## config.mk

```make
export PLATFORM = asap7
export DESIGN_NAME = au_reservation_station_flat
export DESIGN_NICKNAME = d
export VERILOG_FILES = /design/src/rtl/au_reservation_station_if.sv /design/src/rtl/au_reservation_station.sv /design/src/flat_wrapper.sv
export SDC_FILE = /design/constraint.sdc
export NUM_CORES = 1
export LEC_CHECK = 0
export ABC_AREA = 1
export BUFFER_PORTS_ARGS = -buffer_cell BUFx2_ASAP7_75t_R
export CORE_ASPECT_RATIO = 2
export CORE_MARGIN = 0.75
export CORE_UTILIZATION = 65
export CORNER = BC
export CTS_BUF_LIST = BUFx4_ASAP7_75t_R
export DETAILED_ROUTE_END_ITERATION = 7
export PLACE_DENSITY_LB_ADDON = 0.12
export SLEW_MARGIN = 0
export SYNTH_ARGS = -nofsm -noshare
export SYNTH_HDL_FRONTEND = slang
export SYNTH_SLANG_ARGS = --single-unit
```

## constraint.sdc

```tcl
# times in ps, capacitances in fF
create_clock -name clk -period 475 [get_ports clk]
set_input_delay 23.75 -clock clk [delete_from_list [all_inputs] [get_ports clk]]
set_output_delay 23.75 -clock clk [all_outputs]
set_load 10 [all_outputs]
```

## src/rtl/au_reservation_station_if.sv

```systemverilog
// au_reservation_station_if: dispatch, CDB and issue signals of the AU reservation station
interface au_reservation_station_if #(
    parameter int DEPTH = 4,
    parameter int TAG_W = 4
);
    logic                         flush;
    logic                         dispatch_valid;
    logic                         dispatch_ready;
    logic [4:0]                   dispatch_execute_type;
    logic [TAG_W-1:0]             dispatch_rob_tag;
    logic                         dispatch_src1_ready;
    logic                         dispatch_src2_ready;
    logic [31:0]                  dispatch_src1_value;
    logic [31:0]                  dispatch_src2_value;
    logic [TAG_W-1:0]             dispatch_src1_tag;
    logic [TAG_W-1:0]             dispatch_src2_tag;
    logic                         cdb_valid;
    logic [TAG_W-1:0]             cdb_tag;
    logic [31:0]                  cdb_value;
    logic                         issue_valid;
    logic                         issue_ready;
    logic [31:0]                  operand1;
    logic [31:0]                  operand2;
    logic [4:0]                   execute_type;
    logic [TAG_W-1:0]             issue_rob_tag;
    logic [$clog2(DEPTH+1)-1:0]   count;

    modport master (
        output flush, dispatch_valid, dispatch_execute_type, dispatch_rob_tag,
               dispatch_src1_ready, dispatch_src2_ready, dispatch_src1_value, dispatch_src2_value,
               dispatch_src1_tag, dispatch_src2_tag, cdb_valid, cdb_tag, cdb_value, issue_ready,
        input  dispatch_ready, issue_valid, operand1, operand2, execute_type, issue_rob_tag, count
    );

    modport slave (
        input  flush, dispatch_valid, dispatch_execute_type, dispatch_rob_tag,
               dispatch_src1_ready, dispatch_src2_ready, dispatch_src1_value, dispatch_src2_value,
               dispatch_src1_tag, dispatch_src2_tag, cdb_valid, cdb_tag, cdb_value, issue_ready,
        output dispatch_ready, issue_valid, operand1, operand2, execute_type, issue_rob_tag, count
    );
endinterface

```

## src/rtl/au_reservation_station.sv

```systemverilog
// au_reservation_station: compacting-queue reservation station feeding the AU, oldest-ready-first issue
module au_reservation_station #(
    parameter int DEPTH = 4,
    parameter int TAG_W = 4
) (
    input logic                     clk,
    input logic                     rst_n,
    au_reservation_station_if.slave bus
);
    localparam int CW = $clog2(DEPTH + 1);
    localparam int IW = $clog2(DEPTH);

    typedef struct packed {
        logic             v;
        logic [4:0]       et;
        logic [TAG_W-1:0] rt;
        logic             r1;
        logic             r2;
        logic [TAG_W-1:0] t1;
        logic [TAG_W-1:0] t2;
        logic [31:0]      d1;
        logic [31:0]      d2;
    } entry_t;

    entry_t          q  [DEPTH];
    entry_t          nq [DEPTH];
    entry_t          qx [DEPTH+1];
    entry_t          dent;
    logic [CW-1:0]   count;
    logic [CW-1:0]   widx;
    logic [IW-1:0]   sel;
    logic            ready_any;
    logic            fire;
    logic            disp;

    always_comb begin
        ready_any = 1'b0;
        sel       = '0;
        for (int i = DEPTH - 1; i >= 0; i--)
            if (q[i].v && q[i].r1 && q[i].r2) begin
                ready_any = 1'b1;
                sel       = IW'(i);
            end
    end

    assign fire               = ready_any && bus.issue_ready;
    assign disp               = bus.dispatch_valid && bus.dispatch_ready;
    assign widx               = count - CW'(fire);
    assign bus.dispatch_ready = count != CW'(DEPTH);
    assign bus.issue_valid    = ready_any;
    assign bus.operand1       = ready_any ? q[sel].d1 : '0;
    assign bus.operand2       = ready_any ? q[sel].d2 : '0;
    assign bus.execute_type   = ready_any ? q[sel].et : '0;
    assign bus.issue_rob_tag  = ready_any ? q[sel].rt : '0;
    assign bus.count          = count;

    // A source still waiting at dispatch can catch a result broadcast in the same cycle.
    always_comb begin
        dent    = '0;
        dent.v  = 1'b1;
        dent.et = bus.dispatch_execute_type;
        dent.rt = bus.dispatch_rob_tag;
        dent.t1 = bus.dispatch_src1_tag;
        dent.t2 = bus.dispatch_src2_tag;
        dent.r1 = bus.dispatch_src1_ready || (bus.cdb_valid && bus.dispatch_src1_tag == bus.cdb_tag);
        dent.r2 = bus.dispatch_src2_ready || (bus.cdb_valid && bus.dispatch_src2_tag == bus.cdb_tag);
        dent.d1 = bus.dispatch_src1_ready ? bus.dispatch_src1_value : bus.cdb_value;
        dent.d2 = bus.dispatch_src2_ready ? bus.dispatch_src2_value : bus.cdb_value;
    end

    always_comb begin
        for (int i = 0; i < DEPTH; i++) qx[i] = q[i];
        qx[DEPTH] = '0;
        for (int i = 0; i < DEPTH; i++) begin
            nq[i] = (fire && IW'(i) >= sel) ? qx[i+1] : qx[i];
            if (bus.cdb_valid && nq[i].v && !nq[i].r1 && nq[i].t1 == bus.cdb_tag) begin
                nq[i].r1 = 1'b1;
                nq[i].d1 = bus.cdb_value;
            end
            if (bus.cdb_valid && nq[i].v && !nq[i].r2 && nq[i].t2 == bus.cdb_tag) begin
                nq[i].r2 = 1'b1;
                nq[i].d2 = bus.cdb_value;
            end
            if (disp && widx == CW'(i)) nq[i] = dent;
        end
    end

    always_ff @(posedge clk) begin
        if (rst_n || bus.flush) begin
            for (int i = 0; i < DEPTH; i++) q[i] <= '0;
            count <= '0;
        end else begin
            q     <= nq;
            count <= count + CW'(disp) - CW'(fire);
        end
    end
endmodule

```

## src/flat_wrapper.sv

```systemverilog
// flat-port wrapper written by rule: the top's interface ports become plain ports
module au_reservation_station_flat 
#(
    parameter int DEPTH = 4,
    parameter int TAG_W = 4
)
  (clk, rst_n, bus_flush, bus_dispatch_valid, bus_dispatch_execute_type, bus_dispatch_rob_tag, bus_dispatch_src1_ready, bus_dispatch_src2_ready, bus_dispatch_src1_value, bus_dispatch_src2_value, bus_dispatch_src1_tag, bus_dispatch_src2_tag, bus_cdb_valid, bus_cdb_tag, bus_cdb_value, bus_issue_ready, bus_dispatch_ready, bus_issue_valid, bus_operand1, bus_operand2, bus_execute_type, bus_issue_rob_tag, bus_count);
  au_reservation_station_if #(.DEPTH(DEPTH), .TAG_W(TAG_W)) bus_i ();
  input logic clk;
  input logic rst_n;
  input wire logic [$bits(bus_i.flush)-1:0] bus_flush;
  input wire logic [$bits(bus_i.dispatch_valid)-1:0] bus_dispatch_valid;
  input wire logic [$bits(bus_i.dispatch_execute_type)-1:0] bus_dispatch_execute_type;
  input wire logic [$bits(bus_i.dispatch_rob_tag)-1:0] bus_dispatch_rob_tag;
  input wire logic [$bits(bus_i.dispatch_src1_ready)-1:0] bus_dispatch_src1_ready;
  input wire logic [$bits(bus_i.dispatch_src2_ready)-1:0] bus_dispatch_src2_ready;
  input wire logic [$bits(bus_i.dispatch_src1_value)-1:0] bus_dispatch_src1_value;
  input wire logic [$bits(bus_i.dispatch_src2_value)-1:0] bus_dispatch_src2_value;
  input wire logic [$bits(bus_i.dispatch_src1_tag)-1:0] bus_dispatch_src1_tag;
  input wire logic [$bits(bus_i.dispatch_src2_tag)-1:0] bus_dispatch_src2_tag;
  input wire logic [$bits(bus_i.cdb_valid)-1:0] bus_cdb_valid;
  input wire logic [$bits(bus_i.cdb_tag)-1:0] bus_cdb_tag;
  input wire logic [$bits(bus_i.cdb_value)-1:0] bus_cdb_value;
  input wire logic [$bits(bus_i.issue_ready)-1:0] bus_issue_ready;
  output wire logic [$bits(bus_i.dispatch_ready)-1:0] bus_dispatch_ready;
  output wire logic [$bits(bus_i.issue_valid)-1:0] bus_issue_valid;
  output wire logic [$bits(bus_i.operand1)-1:0] bus_operand1;
  output wire logic [$bits(bus_i.operand2)-1:0] bus_operand2;
  output wire logic [$bits(bus_i.execute_type)-1:0] bus_execute_type;
  output wire logic [$bits(bus_i.issue_rob_tag)-1:0] bus_issue_rob_tag;
  output wire logic [$bits(bus_i.count)-1:0] bus_count;
  assign bus_i.flush = bus_flush;
  assign bus_i.dispatch_valid = bus_dispatch_valid;
  assign bus_i.dispatch_execute_type = bus_dispatch_execute_type;
  assign bus_i.dispatch_rob_tag = bus_dispatch_rob_tag;
  assign bus_i.dispatch_src1_ready = bus_dispatch_src1_ready;
  assign bus_i.dispatch_src2_ready = bus_dispatch_src2_ready;
  assign bus_i.dispatch_src1_value = bus_dispatch_src1_value;
  assign bus_i.dispatch_src2_value = bus_dispatch_src2_value;
  assign bus_i.dispatch_src1_tag = bus_dispatch_src1_tag;
  assign bus_i.dispatch_src2_tag = bus_dispatch_src2_tag;
  assign bus_i.cdb_valid = bus_cdb_valid;
  assign bus_i.cdb_tag = bus_cdb_tag;
  assign bus_i.cdb_value = bus_cdb_value;
  assign bus_i.issue_ready = bus_issue_ready;
  assign bus_dispatch_ready = bus_i.dispatch_ready;
  assign bus_issue_valid = bus_i.issue_valid;
  assign bus_operand1 = bus_i.operand1;
  assign bus_operand2 = bus_i.operand2;
  assign bus_execute_type = bus_i.execute_type;
  assign bus_issue_rob_tag = bus_i.issue_rob_tag;
  assign bus_count = bus_i.count;
  au_reservation_station #(.DEPTH(DEPTH), .TAG_W(TAG_W)) u_core (.clk(clk), .rst_n(rst_n), .bus(bus_i));
endmodule
```

[Yosys cells after proc, flatten, opt, wreduce, memory -nomap -nowiden]
Index checks and enable logic that the tools add are counted.
Word-level totals
  latch bits: 0
  bits in writable memories: 0
  memories: 0
  output and inout bits: 78
  word-level logic and storage cells: 163
  bits in registers: 339
  memory bits (read-only): 0
Operators by class
  bitwise logic cells: 1
  $lt $le $gt $ge: 4
  add/sub/neg operators: 3
  $mul: 0
  reduce and logical (&&, ||, !) cells: 63
  equal/unequal tests: 14
  shift operators: 0
  divide/modulo/power cells: 0
  muxes and demuxes: 41
Operators by type and width (number)
  $mux W84: 8
  $mux W32: 12
  $bmux W84 S2: 1
  $mux W83: 2
  $eq A4 B4 Y1: 10
  $logic_and A1 B1 Y1: 39
  $reduce_bool A3 Y1: 8
  $mux W1: 12
  $logic_not A1 Y1: 8
  $mux W2: 4
  $reduce_bool A2 Y1: 4
  $eq A3 B2 Y1 const B: 2
  $sub A3 B1 Y3: 2
  $mux W5: 1
  $ge A1 B2 Y1 const A: 2
  $mux W4: 1
  $add A3 B1 Y3: 1
  $eq A3 B1 Y1 const B: 1
  $ge A3 B3 Y1 const B: 1
  $logic_not A3 Y1: 1
  $logic_or A1 B1 Y1: 3
  $ne A3 B3 Y1 const B: 1
  $not A2 Y3: 1
  $ge A2 B2 Y1 const A: 1

[Logic depth before layout (Yosys ltp)]
Gate-level depths: netlist of the first run.
  word-level depth: 14
  depth in mapped cells: 15
  mapped depth without buffers: 13

[Worst setup path after synthesis of the first run]
No wires, ideal clock.
  path kind: register to register
  from: register u_core.count[1] (netlist: u_core.bus.count[1])
  to: register u_core.q[10] in the netlist's numbering
  cell stages (with the launch flop): 14
  library setup time: 11.6 ps
  data arrival time: 320.6 ps
  setup slack: 142.8 ps
  cell sequence: DFFHQNx1 -> INVx1 -> NOR2x1 -> NAND2x1 -> AND2x2 -> INVx1 -> NOR2x1 -> OAI21x1 -> NOR2x1 -> NOR2x1 -> BUFx2 -> BUFx2 -> NAND3x1 -> AOI21x1
On the way
  longest elaborated chain between the ends: 4
Ends and longest elaborated chain
  start, declared: RTL line au_reservation_station.sv:29  | logic [CW-1:0] count;
  start signal, assigned: RTL line au_reservation_station.sv:94  | count <= count + CW'(disp) - CW'(fire);
  $ne A3 B3 Y1 (*): RTL line au_reservation_station.sv:49  | assign bus.dispatch_ready = count != CW'(DEPTH);
  via bus_dispatch_ready: RTL line flat_wrapper.sv:25  | output wire logic [$bits(bus_i.dispatch_ready)-1:0] bus_dispatch_ready;
  $logic_and A1 B1 Y1 (*): RTL line au_reservation_station.sv:47  | assign disp = bus.dispatch_valid && bus.dispatch_ready;
  $logic_and A1 B1 Y1 (*): RTL line au_reservation_station.sv:84  | if (disp && widx == CW'(i)) nq[i] = dent;
  $reduce_bool A3 Y1 (no source line) / $mux W84 (equally long branches)
  end signal, assigned: RTL line au_reservation_station.sv:93  | q <= nq;
  end, declared: RTL line au_reservation_station.sv:25  | entry_t q [DEPTH];
The timed path passes the listed nets; every way through them passes the cells marked *.
A chain may end at the register's enable or synchronous reset.

[Worst setup path in the final report of the first run]
  from: register u_core.q[72] in the netlist's numbering
  to: output port bus_operand2[15]
On the way
  longest elaborated chain between the ends: 10
Ends and longest elaborated chain
  $logic_and A1 B1 Y1 (*): RTL line au_reservation_station.sv:40  | if (q[i].v && q[i].r1 && q[i].r2) begin
  $mux W2 (4 in a row): RTL line au_reservation_station.sv:40
  $not A2 Y3 (not written as such): RTL line au_reservation_station.sv:52  | assign bus.operand2 = ready_any ? q[sel].d2 : '0;
  $bmux W84 S2: RTL line au_reservation_station.sv:52
  $mux W83 (2 in a row)
  $mux W32 (*): RTL line au_reservation_station.sv:52
  end, declared: RTL line flat_wrapper.sv:28  | output wire logic [$bits(bus_i.operand2)-1:0] bus_operand2;
Mark *: on every way between the ends. The rest lies on a longest branch, timed or not. The select of a mux whose other input is x is not followed.

==> results of run 1 <==
[critical path, delay by kind of cell (launching register included)]
kind                   cells  cell delay [ps]
and+or+nand+nor            2               55
buffers and inverters      3               91
AOI/OAI and AO/OA          4               93
DFF                        1               46
[synthesized netlist by cell type (all sizes together)]
library cell / number / area share (%)
AOI221: 3 / 0.14
INV: 388 / 4.0
AOI21: 561 / 15
NOR2: 441 / 9.1
XNOR2: 4 / 0.15
OR3: 1 / 0.020
AND2: 9 / 0.18
OAI22: 2 / 0.068
AOI22: 143 / 4.9
OR5: 1 / 0.027
OA21: 148 / 3.5
BUF: 335 / 5.9
XOR2: 25 / 0.94
FA: 1 / 0.048
NAND3: 74 / 2.8
OR2: 44 / 0.90
AO21: 372 / 7.6
NOR3: 97 / 3.6
DFFHQN: 339 / 23
AND4: 2 / 0.048
AND3: 37 / 0.76
OA211: 18 / 0.49
NAND2: 276 / 5.7
OAI21: 394 / 11
[cells by family (layout without fill, tap and decap cells)]
kind of cell	count (synthesis)	after routing
AOI/OAI and AO/OA	1641	1641
and+or+nand+nor	982	982
buffers and inverters	723	1057
DFF	339	339
xor gates and xnor gates	29	29
adders and majority gates	1	1
[power breakdown]
| group | internal, mW | switching [mW] | leakage (nW) |
|---|---|---|---|
| clock network | 0.369 | 0.418 | 5.91 |
| registers | 1.10 | 0.0112 | 55.8 |
| logic | 0.170 | 0.311 | 235 |
| total | 1.64 | 0.740 | 297 |
[worst min-delay path by stage]
stage / endpoint / cells past startpoint / slack, ps
after floorplan: u_core.q[74]$_SDFFE_PP0P_ / 2 / 27
after global placement: u_core.q[80]$_SDFFE_PP0P_ / 3 / 44
after detailed placement: u_core.q[80]$_SDFFE_PP0P_ / 3 / 44
after CTS: u_core.q[213]$_SDFFE_PP0P_ / 5 / 0.002
after global routing: u_core.q[189]$_SDFFE_PP0P_ / 6 / 0.9
final: u_core.q[90]$_SDFFE_PP0P_ / 6 / 5
[routing by layer]
layer / up-vias / track usage (%) / share of wire (%)
M7: - / 0 / 0.024
M6: 4 / 0 / 0.0081
M5: 6 / 4.65 / 3.5
M4: 340 / 4.38 / 14
M3: 3358 / 42.8 / 51
M2: 19600 / 44.0 / 31
M1: 13100 / - / -
[timing repair]
action                                 in CTS  in global routing
setup endpoints to repair                   0                 42
hold buffers                              269                  0
endpoints found under the hold margin     317                  0
gates resized for setup                     0                  2
[cell type report]
class | instances | area (um^2) | area share (%)
flip-flops and latches | 339 | 98.9 | 21.2
repair buffers | 585 | 46.8 | 10.0
clock inverters | 11 | 0.642 | 0.138
well taps | 268 | 7.81 | 1.68
inverters | 388 | 17.2 | 3.68
clock buffers | 73 | 7.45 | 1.60
multi-input cells | 2653 | 287 | 61.7
[flip-flops by register name, summed over array words and instances (netlist names)]
name and flops:
u_core.bus.count 3, u_core.q 336
[stage by stage]
step           setup WS, ps  instances  hold WS [ps]  total power, mW  cell area, um^2
2_1_floorplan           143       3715          26.5             1.49              428
3_3_place_gp           85.8       3963          43.8             1.57              438
3_5_place_dp           78.8       3963          43.9             1.57              438
4_1_cts                2.43       4316       0.00191             2.36              466
5_1_grt                5.70       4317         0.919             2.42              466
6_report               13.3       4317          4.68             2.38              466
==> flow_results.org, run 1 <==
** Outcome
- Result of the run :: finished, final reports clean

** Setup path
- Data on the critical path arrives at its endpoint at around 440 ps.
- The slowest stage of the critical path belongs to the cell DFFHQNx1.
- For the worst setup path, the data required time is 451 ps.
- Ordered list of cells on the worst path :: INVx1, AND3x1, AO21x1, AND2x4, BUFx6f, AO21x1, AO21x1, AOI21x1, BUFx2
- Capturing instance or port of the critical path :: bus_operand2[15]
- Counting stages on the worst path, the most repeated cell is AO21x1.
- STA classifies the critical path startpoint as a flip-flop.
- The startpoint identified for the worst register-to-register timing path is u_core.q[241]$_SDFF_PP0_.
- R2R depth :: 12
- Flop-to-flop setup slack :: ~62 ps
- Max Fanout on Critical Path :: 106
- Longest individual stage delay on the worst path :: about 46 ps
- Tracing the worst setup path back leads to its startpoint at u_core.q[72]$_SDFF_PP0_.
- The worst setup path is captured at an output pin.
- The worst setup path is of the reg2out kind.
- The endpoint identified for the worst register-to-register timing path is u_core.q[176]$_SDFFE_PP0P_.

** Timing
- The count of final max-slew check failures is 0.
- Number of failing setup endpoints in the final timing report :: 0
- The clock arrives with approximately 6.1 ps of skew.
- Setup repair after global routing left no endpoint under its margin.
- For the final routed database, the setup TNS stands at 0 ps.
- The routed design could run at a clock period as short as roughly 460 ps.
- Final clock period utilization by the worst path :: roughly 97%
- Timing would allow up to 2170 MHz.
- Endpoints failing hold :: 0
- For the pin with the worst max-slew slack, the measured transition is around 240 ps.
- Slew Limit Headroom :: 25.7%

** Yosys
- Sequential-to-total area share from yosys stat :: between 20% and 30%
- Synthesis produced a netlist whose cell count is ~3700.
- Averaged over all synthesized cells, the footprint is between 0.1 and 0.15 um^2.
- After Yosys synthesis, and, or, nand and nor cells account for between 20% and 30% of the synthesized area.
- For this run, the number of Yosys warnings is 1.
- Of the total synthesized cell area, the portion taken by full adders, half adders and majority gates is less than 1%.
- Post-Synthesis Cell Area :: around 430 um^2
- Syn nets :: around 3800
- By area, the combinational part of the netlist is dominated by compound AO/OA/AOI/OAI gates.
- Compound-cell area share of the yosys netlist :: a little over two fifths
- Number of storage elements in the synthesis netlist :: roughly 340
- Post-synthesis share of cell area spent on xor and xnor gates :: 1.09%
- The number of different library cells used by synthesis comes to 31.

** Finish
- Cells fill between 70% and 80% of the core in the end.
- Antenna cells :: 0
- In the final layout, the share of cells above drive strength 1 is between 20% and 30%.
- Fillers :: roughly 3500
- Growth of design area from synthesis to finish :: 9.01%
- Highest-count cells in the layout ignoring fill and taps :: AOI21x1, BUFx2, NOR2x1, OAI21x1, INVx1
- Number of nets at the end of the flow :: 4147
- Most common cell after layout, fill and taps aside :: AOI21x1

** Clock network
- CTS built an H-tree with a depth of 2.
- The clock net in this run drives a total of around 340 sinks.
- Clock tree from TritonCTS :: built
- Post-CTS Setup Bufs :: 0
- Latest clock arrival within the worst-skew pair :: 79 ps
- In this run, CTS created clock tree buffers numbering 54.
- CTS Root Cell :: BUFx4
- After clock tree synthesis, the clock-pin slew on the worst setup and hold paths is 16 ps.
- The clock passes through at most 3 buffers.

** Floorplanning
- Placeable core region :: ~650 um^2
- Initial standard-cell utilization of the core :: between 60 and 70%
- During I/O placement, the number of pins put on the boundary was just over 200.
- The floorplan step set the die height to between 30 and 40 um.
- Row cnt :: 134
- Die Span X :: between 15 and 20 um
- Full die area :: approximately 740 um^2

** Route
- After detailed routing, the average wire length per cell comes to between 2 and 3 um.
- Number of design rule violations left after detail routing :: 0
- Before antenna repair, the detailed router went through 4 iterations.
- Dividing the detail-routed via count by the number of cells gives between 8 and 9.
- Routed length on M4 :: approximately 1800 um
- Routed via count :: 36400
- After the first detailed-routing iteration, the DRC count stood at 551.
- Sum of routed wire length over all layers :: 12400 um
- For this block, wires on M2 add up to 3890 um.
- Amount of wire on M3 after detailed routing :: around 6300 um
- Final antenna-violating net count :: 0

** Global routing
- Across every metal layer, demand over resource in global routing totals 19.8%.
- Global routing finished with a remaining overflow of 0.
- First-pass GRT wire length :: between 15000 and 20000 um
- Entering global routing, the biggest net connects approximately 110 pins.
- The number of global-route vias before repair is approximately 33000.

** Worst hold path
- The tightest min-delay check is of the in2reg type.
- In this run the most critical hold path is launched from bus_dispatch_src2_value[6].

** Place
- Number of buffers added on ports :: between 200 and 250
- At the end of routability-driven placement, the weighted congestion stood at 0.621.
- After legalization and detailed placement, the total HPWL measured between 8000 and 9000 um.

** Power
- Max VDD drop :: around 1.8 mV
- For this design the static power due to leakage is around 300 nW.
- For this design the ratio of total power to cell area is slightly above 5000 nW/um^2.

** Run
- The tool flagged a number of max-cap violations equal to 0.
Power figures use the tool's default switching activity.
==> inputs of run 2 (changes only) <==
Settings changed: ABC_CLOCK_PERIOD_IN_PS set to 475, PLACE_DENSITY set to 0.88, PLACE_DENSITY_LB_ADDON 0.12 to unset.
==> run 2 against run 1 <==
Compared with the run above: core utilization down 0.071 points; critical path type unchanged; worst hold slack got worse by 2.0 ps; the flow now finishes with violations (slew limit); largest cell class unchanged; die area unchanged; maximum frequency increased by 5.5%; sequential power about the same; power is 1.5% higher; global-route usage decreased by 0.44 points.
==> flow_results.org, run 2 (synthesized netlist as in run 1, its figures left out) <==
** Timing
- Setup TNS :: 0 ps (unchanged)
- The final worst clock skew was 5.50 ps (-0.551 ps).
- Maximum frequency from static timing analysis :: 2290 MHz (+5.5%)
- Number of failing setup endpoints in the final timing report :: 0 (unchanged)
- The part of the cycle the worst path needs came to 92.1% (-5.1 points).
- Setup repair after global routing missed its margin :: false
- Final Slew Violations :: 16 (+16)
- Slew Limit Headroom :: -3.85% (-30 points)
- The number of endpoints with negative hold slack in the final report is 0 (unchanged).
- The final period demand of the worst path was 438 ps (-24.1 ps).
- Final worst hold slack :: 2.70 ps (-1.97 ps)
- Slew @ Worst Pin :: 332 ps (+94.4 ps)

** Route
- The number of vias in the routed layout is 36800 (+0.93%).
- Final antenna-violating net count :: 0 (unchanged)
- The violation count after the first detailed-route iteration came to 650 (+18%).
- The first-pass detailed-route iteration total came to 6 (+2).
- The number of vias per cell came to 8.52 (+1.1%).
- Sum of routed wire length over all layers :: 12200 um (-1.9%)
- Post-DR wirelength/cell :: 2.82 um (-1.8%)
- Number of design rule violations left after detail routing :: 0 (unchanged)

** Clock network
- Post-CTS Setup Bufs :: 0 (unchanged)
- The clock buffer count from CTS was 55 (+1.9%).
- Reg clk slew, reported paths :: 16 ps (about the same)
- TritonCTS Sinks :: 339 (unchanged)
- Latest clock arrival within the worst-skew pair :: 79 ps (about the same)
- In this run the clock root is driven by a BUFx4.
- Hold-fix buffers at CTS :: 262 (-2.6%)
- The post-CTS resize count was 0 (unchanged).
- Max clock buf depth :: 3 (unchanged)
- Maximum level of the CTS H-tree :: 2 (unchanged)
- TritonCTS built the clock tree.

** Global routing
- The global-route wire length before repair was 18200 um (-1.3%).
- M3 usage in global routing :: 42.0% (-0.73 points)
- M2 Use GR :: 40.7% (-3.2 points)
- M4 routing resource usage after global routing :: 5.10% (+0.72 points)
- M3 is the most crowded layer.
- Largest net degree at the start of global routing :: 72 (-33%)
- The total global-route track usage is 19.4% (-0.44 points).
- The leftover overflow at the end of global routing was 0 (unchanged).
- Vias in the first global route :: 33600 (+3.0%)

** Setup path
- Class of the most critical setup path :: reg2out
- The setup slack of the most critical reg-to-reg path came to 60 ps (-2 ps).
- STA classifies the critical path endpoint as an output pin.
- Worst reg2reg endpoint :: u_core.q[176]$_SDFFE_PP0P_
- R2R depth :: 12 (unchanged)
- STA classifies the critical path startpoint as a flip-flop.
- Required time of the worst setup path :: 451 ps (about the same)
- Launch instance of the worst register-to-register path :: u_core.q[241]$_SDFF_PP0_
- CP Data Arrival Time :: 414 ps (-24 ps)
- Max Fanout on Critical Path :: 54 (-49%)

** Finish
- Counting flops per register, the top entry is u_core.q.
- Proportion of layout cells with a drive suffix above 1 :: 23.2% (-0.11 points)
- Antenna cells :: 0 (unchanged)
- The flip-flop count of the largest register after layout was 336 (unchanged).
- The largest registers in the layout are u_core.q: 336 flops, u_core.bus.count: 3 flops.
- The library cell used most frequently in the layout, excluding fill and tap cells, is AOI21x1.
- Growth of design area from synthesis to finish :: 8.90%
- In the layout the commonest cells are AOI21x1, BUFx2, NOR2x1, OAI21x1, INVx1.
- Number of nets at the end of the flow :: 4138 (-0.22%)

** Outcome
- Failing checks :: slew limit
- Result of the run :: finished, violations left

** Worst hold path
- Worst min-delay path startpoint :: bus_dispatch_src2_value[5]
- Classification of the worst-slack hold path :: in2reg
- For hold timing, the worst endpoint is u_core.q[257]$_SDFFE_PP0P_.
- Hold Crit Depth :: 6 (unchanged)

** Place
- The count of input and output buffers was 202 (unchanged).
- The placed wire-length estimate after detailed placement is 8010 um (-3.8%).
- Final weighted congestion in routability-driven placement :: 0.633 (+1.9%)

** Floorplanning
- Die Span X :: 19.6 um (unchanged)
- Row cnt :: 134 (unchanged)
- Full die area :: 742 um^2 (unchanged)
- The starting density of the core was 65.3% (unchanged).
- The height of the die is 37.8 um (unchanged).
- The total core area came to 654 um^2 (unchanged).
- The I/O pin total came to 203 (unchanged).

** Power
- Max VDD drop :: 1.80 mV (+0.54%)
- Share of total power consumed by net switching :: 30.5% (-0.61 points)
- The total power density per cell area was 5190 nW/um^2 (+1.6%).
- Share of total power in sequential cells :: 46.0% (-0.7 points)
- Combinational share of power :: 19.8% (-0.4 points)
- Leak Pwr :: 297 nW (-0.17%)
- The cell-internal power is 1.68 mW (+2.4%).
- The switching power summed over all nets is 0.737 mW (-0.46%).
- The total design power was 2.42 mW (+1.5%).
- Clock network fraction of total power :: 34.2% (+1.1 points)

** Run
- Number of max-cap violations :: 0 (unchanged)
-- run 2: cell count changes in the layout (fill, tap and decap cells not counted) --
| cell | change |
|---|---|
| INVx2 | -4 |
| INVx4 | -1 |
| BUFx6f | -5 |
| BUFx4 | +9 |
| BUFx2 | -7 |
| BUFx3 | +2 |
-- run 2: stage by stage --
stage               cells  area (um^2)  utilization, %  setup slack [ps]
finish               4311          466            71.1              37.4
global route         4311          466            71.1              44.2
CTS                  4311          466            71.1              58.9
detailed placement   3961          438            66.9              71.4
global placement     3960          438            66.9              80.3
floorplan            3715          428               -               143
-- run 2: critical path, stage by stage, from the launching register on --
cell and delay (ps):
DFFHQNx1 49, NOR2x1 15, NAND2x1 24, INVx1 18, NOR2x1 21, NOR2x2 33, BUFx6f 35, AO21x1 32
AO21x1 18, AOI21x1 12, BUFx2 32
-- run 2: layout make-up --
| class | count | area (um^2) |
|---|---|---|
| sequential | 339 | 98.9 |
| tap | 268 | 7.81 |
| timing repair buffer | 575 | 45.7 |
| clock buffer | 82 | 8.37 |
| multi-input combinational | 2653 | 287 |
| fill | 3034 | 189 |
| clock inverter | 6 | 0.350 |
| inverter | 388 | 17.1 |
-- run 2: how the worst max path moves through the flow --
| stage | from | to | slack [ps] | cells after the start |
|---|---|---|---|---|
| after floorplan | u_core.bus.count[1]$_SDFF_PP0_ | u_core.q[10]$_SDFFE_PP0P_ | 143 | 13 |
| after global placement | bus_issue_ready | u_core.q[207]$_SDFFE_PP0P_ | 80 | 13 |
| after detailed placement | bus_issue_ready | u_core.q[205]$_SDFFE_PP0P_ | 71 | 13 |
| after CTS | u_core.q[167]$_SDFF_PP0_ | bus_operand2[4] | 59 | 11 |
| after global routing | u_core.q[167]$_SDFF_PP0_ | bus_operand2[7] | 44 | 11 |
| final | u_core.q[167]$_SDFF_PP0_ | bus_operand2[20] | 37 | 10 |
-- run 2: layer usage --
metal  share of wire (%)  vias up  wire length, um
M6                 0.016        4                2
M1                     -    13100                -
M3                    51     3819             6190
M2                    28    19300             3360
M7                 0.025        -                3
M5                   4.7       12              576
M4                    17      556             2040
-- run 2: power groups by stage --
| stage | clock, mW | combinational, mW | sequential (mW) |
|---|---|---|---|
| global route | 0.850 | 0.488 | 1.11 |
| floorplan | 0 | 0.340 | 1.15 |
| global placement | 0 | 0.417 | 1.15 |
| finish | 0.826 | 0.479 | 1.11 |
| CTS | 0.814 | 0.466 | 1.11 |
| detailed placement | 0 | 0.421 | 1.15 |
==> inputs of run 3 (changes only) <==
Settings changed: REMOVE_ABC_BUFFERS set to 1.
==> run 3 against run 2 <==
Compared with the run above: the flow still finishes with violations (slew limit); largest power group unchanged; clock power is 2.5% higher; die area stayed put; non-clock buffer count is 6 higher; clock-buffer cell count is 4 higher; register-to-register slack worse by 8 ps; combinational power hardly changed; sequential power hardly changed; via count hardly changed; critical endpoint is now bus_operand1[21].
==> flow_results.org, run 3 (synthesized netlist as in run 1, its figures left out) <==
** Setup path
- Launch instance of the worst register-to-register path :: u_core.q[324]$_SDFF_PP0_
- Slowest CP cell :: BUFx3
- Class of the most critical setup path :: reg2out
- The maximum single-stage delay on the critical path came to 54 ps (+5 ps).
- The cell that appears most often on the critical path is AO21x1.
- Walking the worst path, the cells encountered are INVx1, AND3x1, AO21x1, AND2x4, BUFx3, AO21x1, AO21x1, AOI21x1, BUFx2.
- The required time reported for the critical path endpoint came to 451 ps (about the same).
- The arrival time of data at the critical path endpoint was 423 ps (+9 ps).
- The worst setup path is captured at an output pin.
- The cell count of the worst reg-to-reg path was 13 (+1).
- Worst reg2reg endpoint :: u_core.q[113]$_SDFFE_PP0P_
- The setup slack of the most critical reg-to-reg path came to 52 ps (-8 ps).
- STA classifies the critical path startpoint as a flip-flop.
- Max Fanout on Critical Path :: 74 (+37%)

** Clock network
- The count of H-tree levels built during CTS is 2 (unchanged).
- Max clock buf depth :: 3 (unchanged)
- Latest clock arrival within the worst-skew pair :: 79 ps (about the same)
- Num CTS Buffers :: 54 (-1.8%)
- Hold-fix buffers at CTS :: 265 (+1.1%)
- The clock sink count is 339 (unchanged).
- The tree is rooted in a BUFx4.
- The post-CTS resize count came to 0 (unchanged).
- Post-CTS Setup Bufs :: 0 (unchanged)
- The register clock-pin slew on the reported worst setup and hold paths was 16 ps (about the same).
- Clock tree from TritonCTS :: built

** Outcome
- The flow ran to the end, but the final reports show violations.
- Failing checks :: slew limit

** Worst hold path
- The depth of the worst hold-timing path was 6 (unchanged).
- Classification of the worst-slack hold path :: in2reg
- The worst hold path terminates at u_core.q[178]$_SDFFE_PP0P_.
- In this run the most critical hold path is launched from bus_dispatch_src2_value[10].

** Route
- The number of remaining DRC errors is 0 (unchanged).
- The antenna violation net count after detailed routing is 0 (unchanged).
- Routed via count :: 36800 (+0.033%)
- The routed wire length per instance came to 2.83 um (about the same).
- The violation count after the first detailed-route iteration was 613 (-5.7%).
- The number of vias per cell was 8.51 (-0.20%).
- The total routed wirelength came to 12200 um (+0.26%).
- Total iterations of the first detailed-routing run :: 7 (+1)

** Timing
- Clock Skews :: 5.98 ps (+0.483 ps)
- Setup repair after global routing left no endpoint under its margin.
- Slew @ Worst Pin :: 362 ps (+29.7 ps)
- The highest achievable clock rate was 2240 MHz (-2.0%).
- The final period demand of the worst path came to 447 ps (+9.09 ps).
- The number of endpoints with negative hold slack in the final report came to 0 (unchanged).
- The worst relative slew slack was -13.1% (-9.3 points).
- The part of the cycle the worst path needs came to 94.0% (+1.9 points).
- Setup TNS :: 0 ps (unchanged)
- The count of final max-slew check failures is 76 (+60).
- Number of failing setup endpoints in the final timing report :: 0 (unchanged)

** Finish
- Final instance area :: 467 um^2 (+0.31%)
- The final net count came to 4143 (+0.12%).
- Leaving out fill and tap cells, the most frequent cell in the layout is AOI21x1.
- The filler cell count is 3017 (-0.56%).
- More flip-flops sit in one register than any other, and that register is u_core.q.
- Antenna cells :: 0 (unchanged)
- In the layout the commonest cells are AOI21x1, BUFx2, NOR2x1, OAI21x1, INVx1.
- The largest registers in the layout are u_core.q: 336 flops, u_core.bus.count: 3 flops.
- The flip-flop count of the largest register after layout came to 336 (unchanged).
- The fraction of layout instances using a drive strength above 1 is 23.5% (+0.31 points).
- Growth of design area from synthesis to finish :: 9.23%

** Global routing
- The number of global-route vias before repair came to 33900 (+1.0%).
- Combined global-route utilization of all metal layers :: 19.4% (+0.081 points)
- The leftover overflow at the end of global routing was 0 (unchanged).
- The global-route wire length before repair came to 18200 um (about the same).
- Largest net degree at the start of global routing :: 111 (+54%)

** Place
- DPL Wire Length :: 7680 um (-4.1%)
- Placement-stage cell area :: 438 um^2 (about the same)
- Number of buffers added on ports :: 202 (unchanged)
- Final weighted congestion in routability-driven placement :: 0.623 (-1.6%)

** Floorplanning
- The row count came to 134 (unchanged).
- The width of the die was 19.6 um (unchanged).
- Chip Height :: 37.8 um (unchanged)
- The I/O pin total was 203 (unchanged).
- The starting density of the core was 65.3% (unchanged).
- Placeable core region :: 654 um^2 (unchanged)
- Full die area :: 742 um^2 (unchanged)

** Power
- Max VDD drop :: 1.91 mV (+6.1%)
- Power density cells :: 5220 nW/um^2 (+0.53%)
- Leak Pwr :: 298 nW (+0.40%)

** Run
- Number of max-cap violations :: 0 (unchanged)
-- run 3: changes by cell type in the layout (fill, tap and decap cells not counted), moves of 3 or more --
| cell | delta |
|---|---|
| BUFx2 | +9 |
| BUFx3 | -6 |
| BUFx4 | +4 |
| BUFx6f | +3 |
| NAND3x1 | -3 |
| NAND3x2 | +3 |
-- run 3: how the worst max path moves through the flow --
| stage | start | endpoint | slack, ps |
|---|---|---|---|
| global route | u_core.q[72]$_SDFF_PP0_ | bus_operand1[23] | 35 |
| global placement | bus_issue_ready | u_core.q[106]$_SDFFE_PP0P_ | 75 |
| detailed placement | u_core.q[324]$_SDFF_PP0_ | u_core.q[106]$_SDFFE_PP0P_ | 66 |
| floorplan | rst_n | u_core.q[153]$_SDFF_PP0_ | -1579 |
| finish | u_core.q[73]$_SDFF_PP0_ | bus_operand1[21] | 28 |
| CTS | u_core.q[167]$_SDFF_PP0_ | bus_issue_rob_tag[3] | 51 |
-- run 3: layer usage --
layer	wire length (um)	vias to the layer above	global-route usage, %
M7	0	-	0
M6	8	0	0
M5	596	11	6.12
M4	2000	546	4.66
M3	6300	3791	43.0
M2	3300	19300	40.2
M1	-	13100	-
-- run 3: report_power, final --
group,switching (mW),internal [mW]
sequential,0.0113,1.10
combinational,0.306,0.172
clock,0.417,0.430
-- run 3: cell type report --
| class | instances | area (um^2) | area share (%) |
|---|---|---|---|
| inverter | 388 | 17.1 | 3.67 |
| clock inverter | 6 | 0.350 | 0.0749 |
| tap | 268 | 7.81 | 1.67 |
| timing repair buffer | 581 | 46.3 | 9.91 |
| clock buffer | 86 | 8.78 | 1.88 |
| sequential | 339 | 98.9 | 21.2 |
| multi-input combinational | 2653 | 288 | 61.6 |
-- run 3: worst max-delay path, delay by kind of cell (launching register included) --
kind	cells	cell delay [ps]
buf+inv	3	102
compound gates	4	89
flops	1	50
simple gates	2	44
-- run 3: stage by stage --
step | worst slack, ps | power, mW | hold WS, ps | utilization (%) | cells
floorplan | -1579 | 1.55 | 26.5 | - | 3380
global placement | 75.0 | 1.56 | 43.8 | 66.9 | 3958
detailed placement | 65.9 | 1.57 | 43.9 | 66.9 | 3958
CTS | 50.5 | 2.41 | 0.144 | 71.3 | 4315
global route | 34.7 | 2.47 | 0.0190 | 71.4 | 4321
finish | 28.3 | 2.44 | 2.69 | 71.4 | 4321
